[config.mk]
export PLATFORM = asap7
export DESIGN_NAME = count_sequencer
export DESIGN_NICKNAME = d
export VERILOG_FILES = /design/src/rtl/count_sequencer.sv
export SDC_FILE = /design/constraint.sdc
export NUM_CORES = 1
export LEC_CHECK = 0
export BUFFER_PORTS_ARGS = -buffer_cell BUFx2_ASAP7_75t_R
export CAP_MARGIN = 20
export CORE_AREA = 1.2 1.2 7.7 7.9
export CORNER = BC
export CTS_CLUSTER_DIAMETER = 20
export DETAILED_ROUTE_END_ITERATION = 6
export DIE_AREA = 0 0 8.9 9.1
export GPL_TIMING_DRIVEN = 0
export PLACE_DENSITY_LB_ADDON = 0.08
export SETUP_SLACK_MARGIN = 20.0
export SLEW_MARGIN = 15
export SYNTH_ARGS = -nofsm -noshare
export SYNTH_HDL_FRONTEND = slang
export SYNTH_SLANG_ARGS = --single-unit
[constraint.sdc]
# times in ps, capacitances in fF
create_clock -name clk -period 230 [get_ports clk]
set_input_delay 34.5 -clock clk [delete_from_list [all_inputs] [get_ports clk]]
set_output_delay 34.5 -clock clk [all_outputs]
set_load 5 [all_outputs]
[src/rtl/count_sequencer.sv]
// Command-driven sequencer for an 8-bit loadable counter: presets the counter,
// enables it until its output reaches the terminal value, then reports status.
module count_sequencer #(
  parameter int WIDTH       = 8,
  parameter int WDOG_CYCLES = 260
) (
  input  logic             clk,
  input  logic             i_reset,
  input  logic             i_cmd_valid,
  input  logic [WIDTH-1:0] i_cmd_start,
  input  logic [WIDTH-1:0] i_cmd_end,
  output logic             o_cmd_ready,
  input  logic             i_abort,
  input  logic [WIDTH-1:0] i_count_in,
  output logic             o_load,
  output logic             o_enable,
  output logic [WIDTH-1:0] o_data_out,
  output logic             o_busy,
  output logic             o_done,
  output logic [1:0]       o_status
);

  typedef enum logic [1:0] {S_IDLE, S_LOAD, S_RUN, S_DONE} state_t;

  localparam logic [1:0] ST_OK      = 2'b00;
  localparam logic [1:0] ST_ABORTED = 2'b01;
  localparam logic [1:0] ST_TIMEOUT = 2'b10;

  localparam int              WD_W    = $clog2(WDOG_CYCLES + 1);
  localparam logic [WD_W-1:0] WD_LAST = WD_W'(WDOG_CYCLES - 1);

  state_t           r_state;
  state_t           w_next_state;
  logic [WIDTH-1:0] r_start_q;
  logic [WIDTH-1:0] r_end_q;
  logic [1:0]       r_status;
  logic [WD_W-1:0]  r_wdog;

  logic w_handshake;
  logic w_match;
  logic w_expire;

  assign w_handshake = i_cmd_valid && o_cmd_ready;
  assign w_match     = (i_count_in == r_end_q);
  assign w_expire    = (r_wdog == WD_LAST);

  // NOTE: all state updates use <= so every register samples pre-edge values.
  always_ff @(posedge clk) begin
    if (i_reset) begin
      r_state   <= S_IDLE;
      r_start_q <= '0;
      r_end_q   <= '0;
      r_status  <= ST_OK;
      r_wdog    <= '0;
    end else begin
      r_state <= w_next_state;
      r_wdog  <= (r_state == S_RUN) ? r_wdog + WD_W'(1) : '0;
      if (w_handshake) begin
        r_start_q <= i_cmd_start;
        r_end_q   <= i_cmd_end;
        r_status  <= ST_OK;
      end
      // Abort outranks match, and match outranks watchdog expiry.
      if ((r_state == S_LOAD || r_state == S_RUN) && i_abort)
        r_status <= ST_ABORTED;
      else if (r_state == S_RUN && w_match)
        r_status <= ST_OK;
      else if (r_state == S_RUN && w_expire)
        r_status <= ST_TIMEOUT;
    end
  end

  always_comb begin
    w_next_state = r_state;
    case (r_state)
      S_IDLE:  if (w_handshake) w_next_state = S_LOAD;
      S_LOAD:  w_next_state = i_abort ? S_DONE : S_RUN;
      S_RUN:   if (i_abort || w_match || w_expire) w_next_state = S_DONE;
      S_DONE:  w_next_state = S_IDLE;
      default: w_next_state = S_IDLE;
    endcase
  end

  // NOTE: every output gets a default before the case so no latch is inferred.
  always_comb begin
    o_cmd_ready = 1'b0;
    o_load      = 1'b0;
    o_enable    = 1'b0;
    o_done      = 1'b0;
    o_busy      = (r_state != S_IDLE);
    case (r_state)
      S_IDLE:  o_cmd_ready = !i_reset;
      S_LOAD:  o_load      = !i_abort;
      S_RUN:   o_enable    = !i_abort && !w_match;
      S_DONE:  o_done      = 1'b1;
      default: ;
    endcase
  end

  assign o_data_out = r_start_q;
  assign o_status   = r_status;

endmodule

==> metrics.csv, run 1 <==
metric,value,unit
rsz0062_at_grt,yes,
regArea,8.46,sq um
grt_pass1_wl,609,microns
clkPwrFrac,0.198,
netlist_instances,147,
slew_violations,0,
max-cap-violations,0,
drtAntennaViolNets,0,
netlist.top_cell.by_area,DFFHQNx1,
ys.flop_type,DFFHQNx1,
sw_frac_of_total,0.322,
htree_num_levels,2,
wl_per_cell,1.45,microns
p_leak,16.3,nW
clk_latency,36,ps
dr.pass1.iters,2,
reg2reg_from,r_state[0],
end_kind,primary output,
critical_path_class,reg2out,
drive_above_1_share,0.514,
slowest_delay,43,ps
dieHeight,9.10,microns
synth-simple-area-share,0.177,
ys_seq_elements,29,
die_area,81.0,sq um
ir_worst_vdd,3.37,mV
pwr-share-seq,0.431,
period_minus_slack,214,ps
area_delta_synth_final,30.0,%
synth_xor_area_frac,0.0876,
synth_top_area_frac,0.417,
clock-sinks,29,
cp-start-kind,flop,
seq_area_frac_synth,0.417,
p_total,0.000574,W
yosysWarnings,1,
dp_hpwl,290,microns
nFillCells,244,
hold_buffers,0,
core-area,41.6,sq um
cp_cell_sequence,"XOR2x2, AND4x2, AO21x1, NOR2x1, BUFx3",
synth_most_common_cell,DFFHQNx1,
skew,3.29,ps
hp-class,in2reg,
drtIter0Drc,27,
synth.area.top_cells,"DFFHQNx1 (42%), OAI21x1 (9.8%), OA21x2 (9.1%)",
drt-total-wl,371,microns
p_per_area,21700,nW/um^2
drc,0,
p_comb_frac,0.370,
grt_start_max_net_pins,11,
fin_tns_setup,0,ps
cts_made_buffers,5,
cp_max_fo,3,
clkTransAtPathRegs,21,ps
maxSlewHeadroom,0.849,
syn_area_per_cell,0.138,sq um
period_share,0.929,
fmax,4.68,GHz
cp_slowest_cell,DFFHQNx1,
critPathLaunch,r_end_q[5],
nNetsFinal,235,
power_switching,0.000185,W
synth_fp_nets,175,
row_count,24,
critPathRequiredTime,196,ps
synth_common_cells,"DFFHQNx1 (29), OA21x2 (18), OAI21x1 (17), INVx1 (16), AND3x1 (10)",
track_usage,0.0607,
worst_slew_pin_slew,48.4,ps
start_util,0.487,
io-pin-count,43,
cts_buffer_depth,2,
tritoncts,done,
gp_congestion,0.504,
synth_compound_area_frac,0.236,
final-setup-viol-count,0,
r2r_slack,66,ps
ys_async_sr_fraction,0,
n_antenna_cell,0,
grt_overflow,0,
cts-root-buf,BUFx2,
synth_adder_area_share,0,
hp-start,i_cmd_end[1],
die_w,8.90,microns
vias_per_cell,5.68,
hold_viol_final,0,
cp_top_family,flip-flops,
status,"finished, final reports clean",
worstPathArrival,179,ps
synth_comb_area_leader,compound AO/OA/AOI/OAI gates,
io_buffer_count,42,
cp_num_buf_inv,1,
multi_input_area,10.2,sq um
p_int,0.000389,W
vias,1455,
grt_pass1_vias,1419,
syn-cell-area,20.3,sq um
synth.distinct_cells,26,
-- path summary, 6_finish.rpt --
| kind | end | cells after the start |
|---|---|---|
| setup / recovery | o_enable | 5 |
| hold / removal | r_end_q[1] | 2 |
| setup reg to reg | o_data_out[3] | 7 |
| hold reg to reg | o_data_out[7] | 2 |
-- metrics by stage --
step / setup slack (ps) / cell area (sq um) / util / cells / hold WS [ps]
final: 16.3 / 26.4 / 0.634 / 256 / 10.8
after global routing: 8.83 / 26.4 / 0.634 / 256 / 7.39
after CTS: 14.3 / 26.2 / 0.630 / 254 / 9.88
after detailed placement: 45.7 / 24.8 / 0.595 / 237 / 45.9
after global placement: 45.5 / 24.8 / 0.595 / 237 / 45.5
after floorplan: 62.6 / 20.3 / - / 147 / 40.1
-- power by group through the flow --
stage          sequential (W)  combinational (W)  clock (W)
5_1_grt              0.000249           0.000222   0.000123
4_1_cts              0.000248           0.000211   0.000116
6_report             0.000248           0.000213   0.000114
3_3_place_gp         0.000257           0.000191          0
3_5_place_dp         0.000258           0.000193          0
2_1_floorplan        0.000256           0.000154          0
-- registers in the layout, summed over array words and instances, names as in the netlist --
register,count
o_status,2
r_wdog,9
r_state,2
r_end_q,8
o_data_out,8
-- kinds of logic (layout without fill, tap and decap cells) --
family | Yosys count | in the layout
xor+xnor | 11 | 11
simple gates | 39 | 39
buf+inv | 24 | 85
compound gates | 44 | 44
flops | 29 | 29
-- worst register-to-register path, stage by stage, from the launching register on --
cell      delay [ps]
DFFHQNx1          41
BUFx6f            18
NAND2x2           10
OR3x1             23
BUFx6f            17
BUFx6f            21
OAI21x1           10
OA21x2            17
-- metal layers --
layer	GRT usage	part of all wire	wire length (microns)
M4	0.0327	0.11	39
M2	0.127	0.39	146
M6	0	0	0
M3	0.106	0.43	159
M5	0.0334	0.070	26
M7	0	0	0
-- repair_timing --
action	CTS	global route
gates resized for setup	3	0
hold endpoints to repair	0	0
pin swaps	3	2
endpoints found under the setup margin	1	1
setup buffers	9	2
-- cell usage in the layout (no fill, tap or decap), types with 2 or more instances in the layout --
master,Yosys,layout
OAI21x1,17,17
AND4x2,0,2
AND2x2,3,3
OA21x2,18,18
AND3x1,10,10
BUFx6f,5,5
NOR2x1,7,7
AND5x1,2,2
OR2x2,2,2
BUFx3,1,13
DFFHQNx1,29,29
OA211x2,2,2
AO21x1,4,4
INVx1,16,16
BUFx2,2,49
NAND2x1,7,7
OR3x1,3,3
XOR2x2,9,9
-- area by class of cell --
class,instances,share of cell area
Clock buffer,7,0.0210
Buffer,8,0.0365
Multi-Input combinational cell,94,0.387
Clock inverter,1,0.00276
Timing Repair Buffer,53,0.153
Sequential cell,29,0.320
Tap cell,48,0.0530
Inverter,16,0.0265
(Power assumes the default switching activity.)
==> inputs of run 2 (changes only) <==
Settings changed: SETUP_SLACK_MARGIN 20.0 to unset.
==> metrics.csv, run 2 (synthesis results as in run 1) <==
metric,value,unit,change
io_buffer_count,42,,unchanged
die_area,81.0,sq um,unchanged
dr.pass1.iters,3,,was 2
grt_pass1_wl,595,microns,was 609 microns
io-pin-count,43,,unchanged
max-cap-violations,0,,unchanged
fin_tns_setup,0,ps,unchanged
worstSetupPathDepth,5,,unchanged
wl_per_cell,1.45,microns,about the same
ir_worst_vdd,3.29,mV,was 3.37 mV
cts-root-buf,BUFx2,,unchanged
clk_latency,36,ps,about the same
maxSlewHeadroom,0.847,,was 0.849
fmax,4.53,GHz,was 4.68 GHz
cp_cell_sequence,"XOR2x2, AND4x1, AO21x1, NOR2x1, BUFx2",,"was XOR2x2, AND4x2, AO21x1, NOR2x1, BUFx3"
largest_reg_flops,9,,unchanged
stdcell_area,25.7,sq um,was 26.4 sq um
r2r-end,o_data_out[3],,unchanged
tritoncts,done,,unchanged
endpoint,o_enable,,unchanged
cts_made_buffers,5,,unchanged
cts_buffer_depth,2,,unchanged
cp_num_buf_inv,1,,unchanged
final.setup.worst_slack,9.21,ps,was 16.3 ps
whs,10.9,ps,was 10.8 ps
clkTransAtPathRegs,21,ps,about the same
hp-class,in2reg,,unchanged
p_per_area,21900,nW/um^2,was 21700 nW/um^2
cp_top_family,flip-flops,,unchanged
grt_overflow,0,,unchanged
hold_viol_final,0,,unchanged
core-area,41.6,sq um,unchanged
slowest_delay,45,ps,was 43 ps
htree_num_levels,2,,unchanged
placed_area,24.8,sq um,unchanged
grt_pass1_vias,1377,,was 1419
r2r_slack,66,ps,about the same
start_util,0.487,,unchanged
dp_hpwl,290,microns,unchanged
drt-total-wl,360,microns,was 371 microns
use_m3,0.102,,was 0.106
nNetsFinal,227,,was 235
dp_slack,45.7,ps,unchanged
clock-sinks,29,,unchanged
vias,1423,,was 1455
row_count,24,,unchanged
critical_path_class,reg2out,,unchanged
critPathLaunch,r_end_q[3],,was r_end_q[5]
end_kind,primary output,,unchanged
grt_start_max_net_pins,11,,unchanged
gp_congestion,0.504,,unchanged
grt_use_m2,0.126,,was 0.127
drtAntennaViolNets,0,,unchanged
critPathRequiredTime,196,ps,about the same
drc,0,,unchanged
cp-start-kind,flop,,unchanged
reg2regPathDepth,7,,unchanged
layout_common_cells,"BUFx2 (50), DFFHQNx1 (29), OA21x2 (18), OAI21x1 (17), INVx1 (16)",,"was BUFx2 (49), DFFHQNx1 (29), OA21x2 (18), OAI21x1 (17), INVx1 (16)"
vias_per_cell,5.74,,was 5.68
worstPathArrival,186,ps,was 179 ps
hp-start,i_cmd_end[3],,was i_cmd_end[1]
rsz0062_at_grt,no,,was yes
period_minus_slack,221,ps,was 214 ps
skew,3.23,ps,was 3.29 ps
die_w,8.90,microns,unchanged
dieHeight,9.10,microns,unchanged
drive_above_1_share,0.490,,was 0.514
area_delta_synth_final,26.4,%,was 30.0%
slew_violations,0,,unchanged
cp_slowest_cell,DFFHQNx1,,unchanged
n_antenna_cell,0,,unchanged
reg2reg_from,r_state[0],,unchanged
p_leak,15.5,nW,was 16.3 nW
track_usage,0.0595,,was 0.0607
final_common_cell,BUFx2,,unchanged
busiest_layer,M2,,unchanged
period_share,0.960,,was 0.929
status,"finished, final reports clean",,unchanged
top_register,r_wdog,,unchanged
worst_slew_pin_slew,48.8,ps,was 48.4 ps
drtIter0Drc,22,,was 27
hold_buffers,0,,unchanged
final-setup-viol-count,0,,unchanged
grt_use_m4,0.0327,,unchanged
cp_max_fo,3,,unchanged
[run 2: cell count changes in the layout (fill, tap and decap cells not counted)]
cell	change
BUFx3	-9
BUFx2	+1
AND4x1	+1
AND4x2	-1
[run 2: metal layers]
layer | vias up | routed length [microns]
M7 | - | 0
M6 | 0 | 0
M5 | 0 | 26
M4 | 23 | 34
M3 | 83 | 154
M2 | 721 | 145
M1 | 596 | -
[run 2: worst min-delay path by stage]
| stage | endpoint | slack, ps | depth (start not counted) |
|---|---|---|---|
| finish | r_end_q[3] | 11 | 2 |
| global route | r_end_q[4] | 7 | 2 |
| CTS | r_end_q[1] | 10 | 2 |
| detailed placement | o_data_out[7] | 46 | 2 |
| global placement | o_data_out[6] | 46 | 2 |
| floorplan | o_data_out[4] | 40 | 1 |
[run 2: what timing repair did]
action,CTS,global route
setup buffers,0,3
endpoints found under the setup margin,0,1
gates resized for setup,0,1
[run 2: power breakdown]
group / total [W] / switching (W) / internal, W
sequential: 0.000249 / 0.0000185 / 0.000230
combinational: 0.000199 / 0.0000975 / 0.000101
clock: 0.000113 / 0.0000660 / 0.0000474
[run 2: worst reg2reg max path: cells and delay by family (launching register included)]
kind | cells | stage delay [ps]
simple gates | 2 | 33
compound gates | 2 | 27
flops | 1 | 41
buf+inv | 3 | 55
[run 2: area by class of cell]
cell class / count / area, sq um
clock buffers: 7 / 0.554
fillers: 236 / 16.0
flip-flops and latches: 29 / 8.46
well taps: 48 / 1.40
multi-input cells: 94 / 10.2
inverters: 16 / 0.700
repair buffers: 45 / 3.32
clock inverters: 1 / 0.0729
plain buffers: 8 / 0.962
[run 2: stage by stage]
step                      utilization  cells  total power [W]
after detailed placement        0.595    237         0.000451
after CTS                       0.610    245         0.000560
after floorplan                     -    147         0.000410
after global routing            0.616    248         0.000581
after global placement          0.595    237         0.000448
final                           0.616    248         0.000561
==> inputs of run 3 (changes only) <==
Settings changed: PLACE_DENSITY_LB_ADDON 0.08 to 0.15.
==> metrics.csv, run 3 (synthesis results as in run 1) <==
metric,value,unit,change
tritoncts,done,,unchanged
clock-sinks,29,,unchanged
grt_start_max_net_pins,11,,unchanged
hp-start,i_cmd_start[6],,was i_cmd_end[3]
grt_pass1_vias,1439,,was 1377
dr.pass1.iters,2,,was 3
critPathRequiredTime,196,ps,about the same
max-cap-violations,0,,unchanged
row_count,24,,unchanged
vias,1382,,was 1423
io-pin-count,43,,unchanged
dp_slack,45.4,ps,was 45.7 ps
hp-class,in2reg,,unchanged
cp-start-kind,flop,,unchanged
worst_slew_pin_slew,46.3,ps,was 48.8 ps
critPathLaunch,r_end_q[5],,was r_end_q[3]
dp_hpwl,298,microns,was 290 microns
slowest_delay,45,ps,about the same
nFillCells,241,,was 236
skew,2.54,ps,was 3.23 ps
clk_latency,35,ps,was 36 ps
grt_overflow,0,,unchanged
maxSlewHeadroom,0.855,,was 0.847
p_per_area,21700,nW/um^2,was 21900 nW/um^2
period_minus_slack,222,ps,was 221 ps
track_usage,0.0579,,was 0.0595
htree_num_levels,2,,unchanged
drtIter0Drc,17,,was 22
cp_top_family,flip-flops,,unchanged
drtAntennaViolNets,0,,unchanged
postCtsSetupBuffers,0,,unchanged
final.setup.worst_slack,8.43,ps,was 9.21 ps
layout_common_cells,"BUFx2 (52), DFFHQNx1 (29), OA21x2 (18), OAI21x1 (17), INVx1 (16)",,"was BUFx2 (50), DFFHQNx1 (29), OA21x2 (18), OAI21x1 (17), INVx1 (16)"
ir_worst_vdd,3.54,mV,was 3.29 mV
period_share,0.963,,was 0.960
nNetsFinal,224,,was 227
end_kind,primary output,,unchanged
die_w,8.90,microns,unchanged
cts_made_buffers,5,,unchanged
cts-resized-gates,0,,unchanged
start_util,0.487,,unchanged
top_register,r_wdog,,unchanged
reg2reg_from,r_wdog[0],,was r_state[0]
multi_input_area,10.2,sq um,about the same
hold_buffers,0,,unchanged
final-setup-viol-count,0,,unchanged
cp_num_buf_inv,1,,unchanged
area_delta_synth_final,24.9,%,was 26.4%
wl_m3,161,microns,was 154 microns
cp_cell_sequence,"XOR2x2, AND4x1, AO21x1, NOR2x1, BUFx2",,unchanged
clkTransAtPathRegs,20,ps,was 21 ps
largest_reg_flops,9,,unchanged
vias_per_cell,5.64,,was 5.74
regArea,8.46,sq um,unchanged
die_area,81.0,sq um,unchanged
grt_pass1_wl,588,microns,was 595 microns
drive_above_1_share,0.477,,was 0.490
n_antenna_cell,0,,unchanged
p_leak,15.1,nW,was 15.5 nW
placed_area,24.8,sq um,unchanged
rsz0062_at_grt,no,,unchanged
critical_path_class,reg2out,,unchanged
fmax,4.51,GHz,was 4.53 GHz
cp_slowest_cell,DFFHQNx1,,unchanged
dieHeight,9.10,microns,unchanged
slew_violations,0,,unchanged
core-area,41.6,sq um,unchanged
final_common_cell,BUFx2,,unchanged
wl_m2,137,microns,was 145 microns
status,"finished, final reports clean",,unchanged
gp_congestion,0.498,,was 0.504
cts-root-buf,BUFx2,,unchanged
m4_length,39,microns,was 34 microns
drt-total-wl,357,microns,was 360 microns
worstPathArrival,187,ps,was 186 ps
cts_buffer_depth,2,,unchanged
p_total,0.000549,W,was 0.000561 W
stdcell_area,25.3,sq um,was 25.7 sq um
io_buffer_count,42,,unchanged
fin_tns_setup,0,ps,unchanged
wl_per_cell,1.46,microns,was 1.45 microns
drc,0,,unchanged
fin_util,0.609,,was 0.616
hold_viol_final,0,,unchanged
cp_max_fo,3,,unchanged
==> run 3: changes by cell type in the layout (fill, tap and decap cells not counted) <==
cell,before,now
AND4x2,1,0
BUFx2,50,52
AND4x1,1,2
INVx3,1,0
BUFx3,4,1
BUFx4f,1,0
==> run 3: final timing paths <==
path                   endpoint  slack, ps  cells after the start
hold reg to reg   o_data_out[7]         46                      2
hold / removal    o_data_out[6]         11                      2
setup / recovery       o_enable          8                      5
setup reg to reg      r_wdog[8]         63                      4
==> run 3: where the power goes <==
group | internal, W | switching [W]
clock network | 0.0000457 | 0.0000620
logic | 0.0000967 | 0.0000949
registers | 0.000231 | 0.0000194
total | 0.000373 | 0.000176
==> run 3: per-stage QoR <==
step | hold WS, ps | std cells
final | 11.5 | 245
after global routing | 9.53 | 245
after CTS | 11.2 | 245
after global placement | 45.6 | 237
after detailed placement | 46.2 | 237
after floorplan | 40.1 | 147
==> run 3: routing by layer <==
| metal | global-route usage | part of all wire | vias up |
|---|---|---|---|
| M1 | - | - | 591 |
| M2 | 0.106 | 0.38 | 710 |
| M3 | 0.114 | 0.45 | 63 |
| M4 | 0.0378 | 0.11 | 18 |
| M5 | 0.0258 | 0.050 | 0 |
| M6 | 0 | 0 | 0 |
| M7 | 0 | 0 | - |
==> run 3: cell type report <==
cell class                      count  share of cell area
Sequential cell                    29               0.334
Timing Repair Buffer               42               0.121
Clock buffer                        8              0.0230
Buffer                              8              0.0380
Tap cell                           48              0.0552
Inverter                           16              0.0276
Multi-Input combinational cell     94               0.402
==> run 3: worst reg2reg max path, stage delays in order, from the launching register on <==
cell	delay, ps
DFFHQNx1	54
OR5x1	45
OR4x1	36
XNOR2x1	11
AND2x2	15
